--- config.mk ---
export PLATFORM = ihp-sg13g2
export DESIGN_NAME = spi_rr_arbiter_flat
export DESIGN_NICKNAME = d
export VERILOG_FILES = /design/src/rtl/spi_rr_arbiter_if.sv /design/src/rtl/spi_rr_arbiter.sv /design/src/flat_wrapper.sv
export SDC_FILE = /design/constraint.sdc
export NUM_CORES = 1
export LEC_CHECK = 0
export ABC_AREA = 1
export BUFFER_PORTS_ARGS = -buffer_cell sg13g2_buf_2
export CAP_MARGIN = 15
export CORE_ASPECT_RATIO = 0.5
export CORE_UTILIZATION = 35
export DETAILED_ROUTE_END_ITERATION = 8
export SETUP_SLACK_MARGIN = 0.2
export SYNTH_ARGS = -nofsm -noshare
export SYNTH_HDL_FRONTEND = slang
export SYNTH_SLANG_ARGS = --single-unit
--- constraint.sdc ---
create_clock -name clk -period 1.6 [get_ports clk]
set_input_delay 0.08 -clock clk [delete_from_list [all_inputs] [get_ports clk]]
set_output_delay 0.08 -clock clk [all_outputs]
set_load 0.01 [all_outputs]
--- src/rtl/spi_rr_arbiter_if.sv ---
// rtl/spi_rr_arbiter_if.sv - requester and SPI-master side signals of spi_rr_arbiter
interface spi_rr_arbiter_if #(
  parameter int N_REQ  = 4,
  parameter int F_SIZE = 8
);
  logic [N_REQ-1:0]        req_i;
  logic [N_REQ*F_SIZE-1:0] tx_data_i;
  logic [N_REQ-1:0]        gnt_o;
  logic [N_REQ-1:0]        done_o;
  logic [F_SIZE-1:0]       rx_data_o;
  logic                    err_o;
  logic                    m_start_o;
  logic [F_SIZE-1:0]       m_tx_data_o;
  logic                    m_cs_i;
  logic [F_SIZE-1:0]       m_rx_data_i;

  // Arbiter view: takes requests and master status, drives grants and master start.
  modport slave (
    input  req_i, tx_data_i, m_cs_i, m_rx_data_i,
    output gnt_o, done_o, rx_data_o, err_o, m_start_o, m_tx_data_o
  );

  // Environment view: requesters plus the SPI master.
  modport master (
    output req_i, tx_data_i, m_cs_i, m_rx_data_i,
    input  gnt_o, done_o, rx_data_o, err_o, m_start_o, m_tx_data_o
  );
endinterface

--- src/rtl/spi_rr_arbiter.sv ---
// rtl/spi_rr_arbiter.sv - round-robin scheduler sharing one SPI master; SPI_ARB_TIMEOUT_EN adds a per-phase abort
module spi_rr_arbiter #(
  parameter int N_REQ   = 4,
  parameter int F_SIZE  = 8,
  parameter int TIMEOUT = 4096
) (
  input  logic            clk,
  input  logic            rst,
  spi_rr_arbiter_if.slave bus
);
  localparam int PW = $clog2(N_REQ);

  typedef enum logic [2:0] {
    S_IDLE,
    S_START,
    S_WAIT_LOW,
    S_WAIT_HIGH,
    S_DONE
  } state_t;

  state_t            state_q, state_d;
  logic [PW-1:0]     ptr_q, ptr_d;
  logic [PW-1:0]     win_q, win_d;
  logic [N_REQ-1:0]  gnt_q, gnt_d;
  logic [N_REQ-1:0]  done_q, done_d;
  logic [F_SIZE-1:0] rx_q, rx_d;
  logic [F_SIZE-1:0] m_tx_q, m_tx_d;
  logic              m_start_q, m_start_d;
  logic              cs_meta_q, cs_meta_d;
  logic              cs_s_q, cs_s_d;

  logic              pick_found;
  logic [PW-1:0]     pick_idx;
  logic [PW:0]       cand;

`ifdef SPI_ARB_TIMEOUT_EN
  localparam int CW = $clog2(TIMEOUT + 1);
  logic [CW-1:0] cnt_q, cnt_d;
  logic          err_q, err_d;
  logic          timeout_hit;

  // The abort fires on the cycle the counter would step onto TIMEOUT.
  assign timeout_hit = (cnt_q == CW'(TIMEOUT - 1));
`else
  logic unused_timeout;
  assign unused_timeout = (TIMEOUT > 0);
`endif

  // Round-robin pick: first requester at or above ptr, wrapping to index 0.
  always_comb begin
    pick_found = 1'b0;
    pick_idx   = '0;
    cand       = '0;
    for (int i = 0; i < N_REQ; i++) begin
      cand = {1'b0, ptr_q} + (PW+1)'(i);
      if (cand >= (PW+1)'(N_REQ)) begin
        cand = cand - (PW+1)'(N_REQ);
      end
      if (!pick_found && bus.req_i[cand[PW-1:0]]) begin
        pick_found = 1'b1;
        pick_idx   = cand[PW-1:0];
      end
    end
  end

  // Next-state and next-output logic; every output is registered.
  always_comb begin
    state_d   = state_q;
    ptr_d     = ptr_q;
    win_d     = win_q;
    gnt_d     = gnt_q;
    done_d    = '0;
    rx_d      = rx_q;
    m_tx_d    = m_tx_q;
    m_start_d = 1'b0;
    cs_meta_d = bus.m_cs_i;
    cs_s_d    = cs_meta_q;
`ifdef SPI_ARB_TIMEOUT_EN
    err_d     = 1'b0;
    cnt_d     = cnt_q;
`endif
    case (state_q)
      S_IDLE: begin
        if (pick_found) begin
          win_d           = pick_idx;
          gnt_d           = '0;
          gnt_d[pick_idx] = 1'b1;
          m_tx_d          = bus.tx_data_i[int'(pick_idx)*F_SIZE +: F_SIZE];
          m_start_d       = 1'b1;
          state_d         = S_START;
        end
      end
      S_START: begin
`ifdef SPI_ARB_TIMEOUT_EN
        cnt_d = '0;
`endif
        state_d = S_WAIT_LOW;
      end
      S_WAIT_LOW: begin
        if (!cs_s_q) begin
`ifdef SPI_ARB_TIMEOUT_EN
          cnt_d = '0;
`endif
          state_d = S_WAIT_HIGH;
        end
`ifdef SPI_ARB_TIMEOUT_EN
        else if (timeout_hit) begin
          rx_d          = '0;
          done_d[win_q] = 1'b1;
          err_d         = 1'b1;
          state_d       = S_DONE;
        end else begin
          cnt_d = cnt_q + CW'(1);
        end
`endif
      end
      S_WAIT_HIGH: begin
        if (cs_s_q) begin
          rx_d          = bus.m_rx_data_i;
          done_d[win_q] = 1'b1;
          state_d       = S_DONE;
        end
`ifdef SPI_ARB_TIMEOUT_EN
        else if (timeout_hit) begin
          rx_d          = '0;
          done_d[win_q] = 1'b1;
          err_d         = 1'b1;
          state_d       = S_DONE;
        end else begin
          cnt_d = cnt_q + CW'(1);
        end
`endif
      end
      S_DONE: begin
        // gnt stays up through the done cycle so the requester sees both together.
        gnt_d = '0;
        if (win_q == PW'(N_REQ - 1)) begin
          ptr_d = '0;
        end else begin
          ptr_d = win_q + PW'(1);
        end
        state_d = S_IDLE;
      end
      default: begin
        state_d = S_IDLE;
      end
    endcase
  end

  // State, pointer, synchronizer and output registers; reset drops everything immediately.
  always_ff @(posedge clk or negedge rst) begin
    if (!rst) begin
      state_q   <= S_IDLE;
      ptr_q     <= '0;
      win_q     <= '0;
      gnt_q     <= '0;
      done_q    <= '0;
      rx_q      <= '0;
      m_tx_q    <= '0;
      m_start_q <= 1'b0;
      cs_meta_q <= 1'b1;
      cs_s_q    <= 1'b1;
`ifdef SPI_ARB_TIMEOUT_EN
      err_q     <= 1'b0;
      cnt_q     <= '0;
`endif
    end else begin
      state_q   <= state_d;
      ptr_q     <= ptr_d;
      win_q     <= win_d;
      gnt_q     <= gnt_d;
      done_q    <= done_d;
      rx_q      <= rx_d;
      m_tx_q    <= m_tx_d;
      m_start_q <= m_start_d;
      cs_meta_q <= cs_meta_d;
      cs_s_q    <= cs_s_d;
`ifdef SPI_ARB_TIMEOUT_EN
      err_q     <= err_d;
      cnt_q     <= cnt_d;
`endif
    end
  end

  assign bus.gnt_o       = gnt_q;
  assign bus.done_o      = done_q;
  assign bus.rx_data_o   = rx_q;
  assign bus.m_start_o   = m_start_q;
  assign bus.m_tx_data_o = m_tx_q;
`ifdef SPI_ARB_TIMEOUT_EN
  assign bus.err_o       = err_q;
`else
  assign bus.err_o       = 1'b0;
`endif
endmodule

--- src/flat_wrapper.sv ---
// flat-port wrapper written by rule: the top's interface ports become plain ports
module spi_rr_arbiter_flat 
#(
  parameter int N_REQ   = 4,
  parameter int F_SIZE  = 8,
  parameter int TIMEOUT = 4096
)
  (clk, rst, bus_req_i, bus_tx_data_i, bus_m_cs_i, bus_m_rx_data_i, bus_gnt_o, bus_done_o, bus_rx_data_o, bus_err_o, bus_m_start_o, bus_m_tx_data_o);
  spi_rr_arbiter_if #(.N_REQ(N_REQ), .F_SIZE(F_SIZE)) bus_i ();
  input  logic clk;
  input  logic rst;
  input wire logic [$bits(bus_i.req_i)-1:0] bus_req_i;
  input wire logic [$bits(bus_i.tx_data_i)-1:0] bus_tx_data_i;
  input wire logic [$bits(bus_i.m_cs_i)-1:0] bus_m_cs_i;
  input wire logic [$bits(bus_i.m_rx_data_i)-1:0] bus_m_rx_data_i;
  output wire logic [$bits(bus_i.gnt_o)-1:0] bus_gnt_o;
  output wire logic [$bits(bus_i.done_o)-1:0] bus_done_o;
  output wire logic [$bits(bus_i.rx_data_o)-1:0] bus_rx_data_o;
  output wire logic [$bits(bus_i.err_o)-1:0] bus_err_o;
  output wire logic [$bits(bus_i.m_start_o)-1:0] bus_m_start_o;
  output wire logic [$bits(bus_i.m_tx_data_o)-1:0] bus_m_tx_data_o;
  assign bus_i.req_i = bus_req_i;
  assign bus_i.tx_data_i = bus_tx_data_i;
  assign bus_i.m_cs_i = bus_m_cs_i;
  assign bus_i.m_rx_data_i = bus_m_rx_data_i;
  assign bus_gnt_o = bus_i.gnt_o;
  assign bus_done_o = bus_i.done_o;
  assign bus_rx_data_o = bus_i.rx_data_o;
  assign bus_err_o = bus_i.err_o;
  assign bus_m_start_o = bus_i.m_start_o;
  assign bus_m_tx_data_o = bus_i.m_tx_data_o;
  spi_rr_arbiter #(.N_REQ(N_REQ), .F_SIZE(F_SIZE), .TIMEOUT(TIMEOUT)) u_core (.clk(clk), .rst(rst), .bus(bus_i));
endmodule
; Yosys cells after proc, flatten, opt, wreduce, memory -nomap -nowiden
; Cells that the tools add are included.
[totals]
reg_bits = 34
out_inout_bits = 26
[op_classes]
shifts = 1
n_eq_ne = 8
order_cmp = 12
add_sub_neg = 8
mux = 35
reduce_logical = 14
[op_table]
columns = operator, count
row1 = variable part select 32 x 6 -> 8 bit, 1
row2 = < comparator 2 x 3 -> 1 bit (second input constant), 6
row3 = two-way mux 2 bit, 9
row4 = two-way mux 1 bit, 12
row5 = two-way mux 4 bit, 3
row6 = case mux 3 bit (4 select lines), 1
row7 = greater-or-equal comparator 3 bit (second input constant), 3
row8 = two-way mux 3 bit, 3
row9 = binary-select mux 1 bit (select 2 bit), 4
row10 = case mux 4 bit (2 select lines), 1
row11 = subtractor 2 x 1 -> 2 bit (second input constant), 4
row12 = adder 2 x 2 -> 3 bit (second input constant), 2
row13 = == test 3 x 2 -> 1 bit (second input constant), 2
row14 = AND reduction 2 bit, 3
row15 = logical AND 1 bit, 5
row16 = demux 1 bit (select 2 bit), 2
row17 = greater-or-equal comparator 2 x 1 -> 1 bit (second input constant), 2
row18 = inequality test 2 x 1 -> 1 bit (second input constant), 2
row19 = adder 2 x 1 -> 3 bit (second input constant), 1
row20 = == test 3 x 1 -> 1 bit (second input constant), 1
row21 = == test 3 bit (second input constant), 1
row22 = greater-or-equal comparator 2 x 3 -> 1 bit (second input constant), 1
row23 = logical NOT 1 bit, 3
row24 = logical NOT 3 bit, 1
row25 = 5 further kinds, 5

; Depth between registers and ports, before layout
; Gate-level depths: netlist of run 1.
[depth]
ltp_word = 20
depth_mapped = 13

; Worst setup path before layout of run 1
; Ideal clock, no wire load.
[synth_path]
kind = register -> register
startpoint = register u_core.ptr_q[0]
endpoint = register u_core.m_tx_q[0] (netlist: u_core.bus.m_tx_data_o[0])
slack_ns = 0.334
path_stages_with_launch = 13
t_required_ns = 1.480
path_buffers = 3
arrival_time_ns = 1.146
setup_ns = 0.120
cell_sequence = dfrbpq_1 > buf_16 > xor2_1 > nor2_1 > nor2_2 > nand3_1 > nand3_1 > buf_4 > buf_8 > nand3_1 > nand3_1 > nor2b_1 > nor2_1
[synth_between]
elab_chain_cells = 15
[synth_lines]
columns = element, line_no
row1 = from (decl), spi_rr_arbiter.sv:22  ; logic [PW-1:0] ptr_q, ptr_d;
row2 = from (signal assigned), spi_rr_arbiter.sv:169  ; ptr_q <= ptr_d;
row3 = branches (longest 15 deep; another with adder 2 x 1 -> 3 bit), n/a
row4 = to (signal assigned), spi_rr_arbiter.sv:174  ; m_tx_q <= m_tx_d;
row5 = to (decl), spi_rr_arbiter.sv:27  ; logic [F_SIZE-1:0] m_tx_q, m_tx_d;
; Several ways; the timed one is not identified. The select of a mux whose other input is x is not followed.
; A chain may end at the register's enable or synchronous reset.

; Worst setup path in the final report of run 1
[layout_path]
startpoint = register u_core.ptr_q[0]
endpoint = register u_core.m_tx_q[2] (netlist: u_core.bus.m_tx_data_o[2])
; The elaborated chain is that of the path after synthesis.

==> reports/summary.md, run 1 <==
After detailed routing, the wire length on Metal2 is 4840 um. Diode insertion count for antenna repair: 0. Type of the worst setup path: flop to flop. The tools report the proportion of power drawn by the clock network as 0.140. The gate count after technology mapping is 238, and the number of input and output port buffers inserted is 71. Data on the critical path is required at its endpoint by 1650 ps. Along the worst path, the maximum fanout reaches 8. The via count of the first global-routing pass is 1892. The number of detailed-routing iterations run before antenna repair is 4. Subtracting the final worst setup slack from the clock period gives 1390 ps.

The reported net switching power is 1.62 mW, and the depth of the CTS H-tree is 3. Synthesized area divided by synthesized cell count: 14.6 sq um. The tools report the max-slew violation count as 0. The worst-case IR drop observed on VDD is 12.0 mV. The library cells used most frequently in the layout, excluding fill and tap cells, are buf_2 (81), nand2_1 (46), nand3_1 (32), dfrbpq_1 (32), nor2_1 (27).

For the count of boundary I/O pins, the log shows 73. For the pin with the worst max-slew slack, the measured transition is 235 ps. The max-fanout violation count is 0, and the share of post-route cells with drive strength above 1 is 0.360. The run gives 0 as the initial antenna violation count.

The area overhead of the layout relative to synthesis was 32.2%. The half-perimeter wire length after detailed placement is 6250 um. Routability-driven placement finished with a final weighted congestion of 0.499. When the netlist entered floorplanning its net count stood at 285.

The run gives 18 as the number of placement rows. The run gives 0 ps as the final total negative setup slack. The logs give 22 for the number of library cell types mapped by synthesis and 20.1 ps for the worst-case hold slack. The first global-routing pass estimated 12000 um of wire.

The post-route antenna net violation count was 0; the power per cell area was 1020 mW/mm^2. The worst-case clock skew is 2.03 ps, and the max-capacitance violation count is 0. The tools report the global-route usage over all layers as 0.0574.

The run finished with clean final reports. The final non-filler cell area is 0.00458 sq mm, and the part of the power in registers is 0.381. The insertion delay to the later sink of the worst-skew pair was 160 ps.

The post-synth design cell area is 0.00347 sq mm. The floorplan step defined a die boundary enclosing 0.0185 sq mm. The leftover overflow at the end of global routing was 0. The share of total power in combinational logic is 0.478.

Detailed routing inserted a total of 1839 vias. The total placed cells including tap cells was 323. The register area share after synthesis was 0.480. TritonCTS built the clock tree. The tools report the start point of the critical path as u_core.ptr_q[0]. The maximum number of buffers from clock root to sink came out at 2. The detailed router finished its first iteration with 53 violations. The run gives 0.906 as the max-slew headroom at the worst pin.

Static timing analysis puts the maximum clock frequency at 718 MHz. For flop-to-flop paths, the worst setup slack is 210 ps. The worst hold path belongs to the class input pin to flop.

The CTS clock-pin slew for the worst setup and hold paths came out at 30 ps. Summing all placed instances gives a cell area of 0.00416 sq mm. The type of destination of the critical path is a flop. Counting the fill cells in the layout gives 581. The net switching share of the total power was 0.345; the die outline width was 176 um. The final worst-path cycle share is 0.871, and the pin count of the biggest net entering global routing is 9. The highest routing layer actually used is Metal4. The startpoint of the lowest-slack register-to-register path was u_core.ptr_q[0]. For the starting density of the core, the log shows 0.364.

In this run the static leakage power is 336 nW. Setup violations remaining at the end of the flow were counted as 0. In this run, CTS created clock tree buffers numbering 9. The run gives 0 as the number of failing hold endpoints at the final stage.

The count of warnings emitted by yosys is 1. For the number of nets in the layout, the log shows 390. In the detailed route, the total length drawn on Metal3 is 2820 um. The internal power component was 3.08 mW; the number of DRC violations after detailed routing was 0. STA puts the critical path data arrival time at 1440 ps.

Synthesis inferred 34 register bits. After the flow finishes, the layout carries non-filler instances totaling 347. The tools report the overall power of the completed layout as 4.70 mW. For the tap cell instance count, the log shows 0. STA classifies the critical path startpoint as a flop. Setup repair after global routing could not meet its margin everywhere.

In the routed layout, each cell is associated on average with a via count of 5.30. Dividing the detail-routed wire length by the instance count gives 22.5 um. The number of buffers inserted for hold repair after clock tree synthesis was 0. After floorplanning, the core was sized to cover 0.00954 sq mm. The worst min-delay path startpoint is bus_m_cs_i. The commonest non-fill, non-tap cell in the layout is buf_2. The wire length on Metal4 was 147 um; the clock net sink count was 34. The final wirelength was 7810 um. The CTS root buffer was buf_8. The chip height was 105 um.
## per-layer routing
metal   up-vias  GRT usage
Metal5        -          0
Metal4        0          0
Metal2      803      0.163
Metal1     1012          -
Metal3       24     0.0787
## worst paths after layout
kind,end,cells after the start
hold / removal,u_core.cs_meta_q,2
setup / recovery,u_core.bus.m_tx_data_o[2],12
hold reg to reg,u_core.cs_s_q,0
max in group asynchronous,u_core.bus.rx_data_o[3],3
setup reg to reg,u_core.bus.m_tx_data_o[2],12
min in group asynchronous,u_core.state_q[2],1
## cell families after synthesis
logic type | count (synthesis) | synth area share
XOR/XNOR | 3 | 0.0126
multiplexers | 8 | 0.0418
other | 1 | 0.00209
AO/OA/AOI/OAI | 19 | 0.0507
AND/OR/NAND/NOR | 147 | 0.346
buffers and inverters | 26 | 0.0664
flip-flops | 34 | 0.480
## cell usage after synthesis (all sizes together)
master	instances	area, sq um
nand2	61	468
nor2	35	269
dfrbpq	34	1670
nand3	32	290
inv	18	103
nor2b	11	99.8
a21oi	10	90.7
buf	8	127
mux2	8	145
o21ai	8	72.6
nor3	7	63.5
xnor2	2	29.0
a21o	1	12.7
nand4	1	10.9
tielo	1	7.26
xor2	1	14.5
## metrics by stage
step / util / worst slack [ps]
after floorplan: - / 334
after global placement: 0.436 / 155
after detailed placement: 0.436 / 69.9
after CTS: 0.471 / 201
after global routing: 0.481 / 44.5
final: 0.481 / 207
## state kept, by name (all words and copies together), names as in the netlist
| register | cells |
|---|---|
| u_core.bus.done_o | 4 |
| u_core.bus.gnt_o | 4 |
| u_core.bus.m_start_o | 1 |
| u_core.bus.m_tx_data_o | 8 |
| u_core.bus.rx_data_o | 8 |
| u_core.cs_meta_q | 1 |
| u_core.cs_s_q | 1 |
| u_core.ptr_q | 2 |
| u_core.state_q | 3 |
| u_core.win_q | 2 |
## cell type report
class,instances,area [sq um],area share
clock buffers,9,212,0.0463
multi-input cells,177,1630,0.356
clock inverters,6,32.7,0.00712
repair buffers,102,927,0.202
tie cells,1,7.26,0.00158
inverters,18,105,0.0230
flip-flops and latches,34,1670,0.364
## worst max-delay path, cell delays in order, from the launching register on
cell      delay (ps)
dfrbpq_2         210
buf_8             90
xnor2_1          120
nor2_2            70
o21ai_1          120
nand3_1          160
buf_1            110
nor2_2            80
buf_2            120
nand2_1           60
nand3_1           60
nor2b_1           40
nor2_1            40
## power by group through the flow
stage | Combinational, mW | Sequential [mW] | Clock, mW
floorplan | 1.33 | 1.82 | 0
global placement | 1.86 | 1.79 | 0
detailed placement | 1.90 | 1.79 | 0
CTS | 2.09 | 1.80 | 0.668
global route | 2.51 | 1.83 | 0.708
finish | 2.25 | 1.79 | 0.659
## what timing repair did
item,CTS,global route
setup buffers,4,5
gates resized for setup,15,17
endpoints found under the setup margin,9,11
pin swaps,4,7
gates cloned,0,0
Note: power is estimated with default switching activity, not from simulation.
==> inputs of run 2 (changes only) <==
- CELL_PAD_IN_SITES_DETAIL_PLACEMENT: not set -> 1
- CELL_PAD_IN_SITES_GLOBAL_PLACEMENT: not set -> 2
- CORE_UTILIZATION: 35 -> 31
- PLACE_DENSITY_LB_ADDON: not set -> 0.1
==> run 2 against run 1 <==
Net effect: global-route usage is 0.17 points higher; non-clock buffer count is 3 higher; clock-buffer cell count is the same; critical endpoint is now u_core.bus.m_tx_data_o[7]; largest cell class is now multi-input gates.
==> reports/summary.md, run 2 (synthesized netlist as in run 1, its figures left out) <==
In this run the clock root is driven by a buf_8. The maximum number of buffers from clock root to sink came out at 2. The worst hold path terminates at u_core.cs_meta_q. The wire length of the first global-routing pass is 13500 um, and the worst reg-to-reg path cell count is 11. Leaving out fill and tap cells, the most frequent cell in the layout is buf_2. For this block, the initial DRC count from the detailed router was 55. The data required time of the worst path was 1650 ps; the data arrival time of the critical path was 1510 ps. In this run the worst path has a maximum fanout of 7.

The number of DRC violations after detailed routing was 0; the CTS clock-pin slew for the worst setup and hold paths was 30 ps. The number of placement rows is 19, and the utilization after layout is 0.442. For the via count of the first global-routing pass, the log shows 2123. The path class of the lowest-slack min-delay path is input pin to flop. In the routed layout, each cell is associated on average with a via count of 5.30.

In the layout the commonest cells are buf_2 (76), nand2_1 (41), nand3_1 (32), dfrbpq_1 (32), nor2_1 (24). The tools report the max-slew violation count as 0. Setup violations remaining at the end of the flow were counted as 0.

The logs give 3 for the depth of the CTS H-tree and 0 for the initial antenna violation count. The insertion delay to the later sink of the worst-skew pair was 170 ps; the number of buffers inserted for hold repair after clock tree synthesis was 0. The global-route usage over all layers is 0.0591. For this design the top-level I/O count stands at 73. Subtracting the final worst setup slack from the clock period gives 1460 ps.

The number of buffers created by CTS was 9; the die outline width was 185 um. Summed over all failing endpoints, the final setup total negative slack is 0 ps. Setup slack on the worst reg-to-reg path comes out at 140 ps. The first TritonRoute pass finished after 4 iterations.

The wire length per cell is 25.0 um. Type of destination of the critical path: a flop. The area of the core came out at 0.0107 sq mm.

The tools report the achievable clock frequency as 683 MHz. Setup repair after global routing could not meet its margin everywhere. The die covers 0.0203 sq mm. The area overhead of the layout relative to synthesis came out at 36.5%. Number of failing hold endpoints at the final stage: 0. The half-perimeter wire length after detailed placement is 6810 um.

The flow ran to the end, and the final reports show no timing, DRC or antenna violations. The tools report the worst reg2reg path endpoint as u_core.bus.m_tx_data_o[7]. The type of the worst setup path is flop to flop.

Between clock sinks in the finished design, the worst skew comes to 1.84 ps. The global placer's final weighted congestion was 0.531. After detailed routing, the total wire length is 8730 um.

Worst min-delay path startpoint: bus_m_cs_i. The diode insertion count for antenna repair is 0, and the number of input and output port buffers inserted is 71. Leftover overflow at the end of global routing: 0.

The hold-critical path depth is 2. The tools report the startpoint kind of the worst setup timing path as a flop. The via count of the routed design was 1855. Max-slew headroom at the worst pin: 0.905.

The count of nets left with antenna violations once routing finished came out at 0. TritonCTS built the clock tree. Max-cap violations in this run came to 0. Clock tree synthesis found a total of 34 sinks. The final worst-path cycle share is 0.915, and the share of post-route cells with drive strength above 1 is 0.397. For the pin count of the biggest net entering global routing, the log shows 9. In the final design database the tool counted 393 nets. The startpoint identified for the worst register-to-register timing path is u_core.ptr_q[0].

The starting density of the core is 0.324. The floorplan step set the die height to 110 um. The max-fanout violation count was 0. At the pin with the least slew margin, the transition time is 239 ps. For this floorplan the total number of well-tap instances is 0.
## run 2: changes by cell type in the layout (fill, tap and decap cells not counted), moves of 3 or more
| cell | change |
|---|---|
| nor2b_1 | -3 |
| buf_2 | -5 |
| nand2_2 | +5 |
| buf_8 | +5 |
| nor2_2 | +3 |
| nand2_1 | -5 |
| nor2_1 | -3 |
| nor2b_2 | +3 |
| buf_1 | +3 |
## run 2: worst max-delay path by stage
stage | depth (start not counted) | startpoint | end
floorplan | 12 | u_core.ptr_q[0] | u_core.bus.m_tx_data_o[0]
global placement | 13 | u_core.ptr_q[0] | u_core.bus.m_tx_data_o[3]
detailed placement | 13 | u_core.ptr_q[0] | u_core.bus.m_tx_data_o[6]
CTS | 13 | u_core.ptr_q[0] | u_core.bus.m_tx_data_o[6]
global route | 12 | u_core.ptr_q[0] | u_core.bus.m_tx_data_o[3]
finish | 11 | u_core.ptr_q[0] | u_core.bus.m_tx_data_o[7]
## run 2: worst max-delay path, cell delays in order (launching register included)
cell and delay (ps):
dfrbpq_2 250, xor2_1 190, nor2_1 90, nor2_2 100, nand3_1 140, nand3_1 100, buf_8 100, buf_1 90
nand2_2 80, nor2b_1 70, nor2_1 60, a21oi_2 70
## run 2: layout make-up
cell class,count,area (sq um)
Fill cell,781,5990
Timing Repair Buffer,105,1020
Tie cell,1,7.26
Sequential cell,34,1670
Clock inverter,6,32.7
Inverter,18,107
Multi-Input combinational cell,177,1680
Clock buffer,9,212
## run 2: through the flow
stage	hold slack, ps	area (sq um)	cells	setup slack (ps)
2_1_floorplan	131	3470	238	334
3_5_place_dp	191	4150	319	4.39
4_1_cts	14.0	4540	339	201
5_1_grt	9.33	4730	350	52.9
6_report	23.0	4730	350	136
3_3_place_gp	185	4150	319	48.7
## run 2: per-layer routing
metal | vias up | GRT usage | share of wire | wire (um)
Metal1 | 1015 | - | - | -
Metal5 | - | 0 | 0 | 0
Metal4 | 0 | 0 | 0.0056 | 49
Metal3 | 8 | 0.103 | 0.46 | 4050
Metal2 | 832 | 0.136 | 0.53 | 4640
## run 2: what timing repair did
item | CTS | global route
pin swaps | 9 | 17
endpoints found under the hold margin | 0 | 0
setup buffers | 5 | 11
setup endpoints to repair | 11 | 12
gates resized for setup | 22 | 25
Power of run 2 is left out: the tool's default activity adds up to more than one toggle a clock period on the data nets, which glitch-free logic cannot reach.
==> inputs of run 3 (changes only) <==
- GPL_TIMING_DRIVEN: not set -> 0
==> run 3 against run 2 <==
Net effect: cell area is 3.5% higher; critical path depth grew 2; first-iteration DRC count up 35%; largest cell class is now flip-flops and latches; sequential cell count is the same; worst setup slack worse by 41 ps; critical endpoint is now u_core.bus.m_tx_data_o[5]; sequential share of layout area shrank 1.2 points.
==> reports/summary.md, run 3 (synthesized netlist as in run 1, its figures left out) <==
The run finished with clean final reports. The kind of cell with the highest combined delay along the critical path is simple AND/OR/NAND/NOR gates. Counting every sink on the clock net gives 34. Summed over all layers, the global routing overflow is 0.

The run gives 1830 as the via count of the routed design. Via count of the first global-routing pass: 2077. Entering global routing, the biggest net connects 9 pins. Across the placement rows, the number of tap cells is 0.

The initial antenna violation count was 0. CTS root buffer: buf_8. The utilization after layout came out at 0.457.

The signal on the critical path passes through buf_16 > buf_16 > xor2_1 > nor2_1 > nor2_2 > nand3_1 > nand3_1 > buf_8 > nor2_2 > buf_1 > nand2_1 > nor2b_1 > a21oi_1. TritonCTS built the clock tree. The smallest clock period supported by the final layout is computed as 1500 ps. Slew at the pin closest to its max-slew limit: 235 ps.

Max-fanout violation count: 0. The logs give 74 for the number of DRC markers in iteration 0 and 8860 um for the final wirelength. Setup repair after global routing could not meet its margin everywhere. The max-slew headroom at the worst pin was 0.906; the max-capacitance violation count was 0.

Number of buffers created by CTS: 9. The type of the worst setup path is flop to flop. The floorplan step defined a die boundary enclosing 0.0203 sq mm.

The global placer's final weighted congestion came out at 0.542. The run gives -273 ps as the placement-stage worst setup slack. The run gives 95.0 ps as the final worst slack. The core region is 0.0107 sq mm. For this run, design rule violations remaining after detail routing come to 0. The starting density of the core was 0.324.

At the worst endpoint, the required time is 1640 ps. The cell area after placement was 0.00422 sq mm; the count of boundary I/O pins was 73. The path class of the lowest-slack min-delay path is input pin to flop. The highest net fanout along the worst path was 6.

The number of detailed-routing iterations run before antenna repair was 4; the wire length per cell was 24.8 um. The critical path's largest stage delay is 220 ps, and the multi-input logic area is 0.00166 sq mm. The final worst-path cycle share was 0.941. The number of failing hold endpoints at the final stage was 0.

The max-slew violation count was 0; the number of endpoints failing setup at the final stage was 0. The run gives 400 as the number of nets in the layout. The diode insertion count for antenna repair was 0; the CTS clock-pin slew for the worst setup and hold paths was 30 ps. Leaving out fill and tap cells, the most frequent cells in the layout are buf_2 (74), nand2_1 (44), dfrbpq_1 (33). Chip height: 110 um. The area growth from synthesis to layout is 41.2%. The insertion delay to the later sink of the worst-skew pair was 160 ps; the achievable clock frequency was 664 MHz.

The post-route antenna net violation count was 0; the final non-filler cell area was 0.00490 sq mm. The number of input and output port buffers inserted is 71. Fill cells in the final layout number 775. After detailed routing, the number of vias per cell comes to 5.13. In this run, post-CTS hold repair placed 0 buffers. The first global-routing pass estimated 13700 um of wire.

Excluding fillers, the count of instances in the completed layout stands at 357. The tools report the type of destination of the critical path as a flop. The library cell used most frequently in the layout, excluding fill and tap cells, is buf_2. Together, buffers and inverters on the worst path number 4.

The depth of the CTS H-tree came out at 3. The total placed cells including tap cells is 324. For the half-perimeter wire length after detailed placement, the log shows 7010 um. The global-route usage over all layers was 0.0599; the sequential cell area was 0.00167 sq mm.

The share of post-route cells with drive strength above 1 was 0.375. The clock passes through at most 2 buffers. The worst setup path is launched from a flop.

The die outline width was 185 um; the number of placement rows was 19. The run gives 1.70 ps as the worst-case clock skew. The cell with the largest stage delay on the worst path was dfrbpq_2. The tools report the data arrival time of the critical path as 1540 ps.
run 3: final timing paths:
path	endpoint	slack, ps	start	depth (start not counted)
min in group asynchronous	u_core.bus.rx_data_o[2]	200	rst	2
worst max-delay path	u_core.bus.m_tx_data_o[5]	100	u_core.ptr_q[0]	13
worst min register to register	u_core.cs_s_q	200	u_core.cs_meta_q	0
max in group asynchronous	u_core.bus.m_tx_data_o[2]	850	rst	4
worst max register to register	u_core.bus.m_tx_data_o[5]	100	u_core.ptr_q[0]	13
worst min-delay path	u_core.cs_meta_q	20	bus_m_cs_i	2
run 3: cell type report:
| cell class | instances | share of cell area |
|---|---|---|
| Tie cell | 1 | 0.00148 |
| Clock buffer | 9 | 0.0433 |
| Buffer | 8 | 0.0322 |
| Inverter | 18 | 0.0226 |
| Multi-Input combinational cell | 177 | 0.339 |
| Timing Repair Buffer | 104 | 0.215 |
| Clock inverter | 6 | 0.00667 |
| Sequential cell | 34 | 0.340 |
run 3: metal layers:
layer | global-route usage | routed length, um | up-vias
Metal5 | 0 | 0 | -
Metal4 | 0 | 60 | 0
Metal3 | 0.0979 | 3870 | 10
Metal2 | 0.146 | 4940 | 790
Metal1 | - | - | 1030
run 3: worst reg2reg max path: stages (launching register included):
cell and delay (ps):
dfrbpq_2 220, buf_16 90, buf_16 70, xor2_1 120
nor2_1 120, nor2_2 70, nand3_1 50, nand3_1 120
buf_8 120, nor2_2 80, buf_1 90, nand2_1 50
nor2b_1 80, a21oi_1 70
run 3: per-stage QoR:
step | setup TNS, ps | hold slack (ps)
2_1_floorplan | 0 | 131
6_report | 0 | 21.1
3_3_place_gp | 0 | 185
3_5_place_dp | -2290 | 190
5_1_grt | -227 | 11.7
4_1_cts | 0 | 13.7
run 3: what timing repair did:
action	in CTS	in global routing
setup buffers	13	5
pin swaps	26	6
endpoints found under the hold margin	0	0
setup endpoints to repair	15	14
gates resized for setup	41	13
Power of run 3 is left out for the same reason.
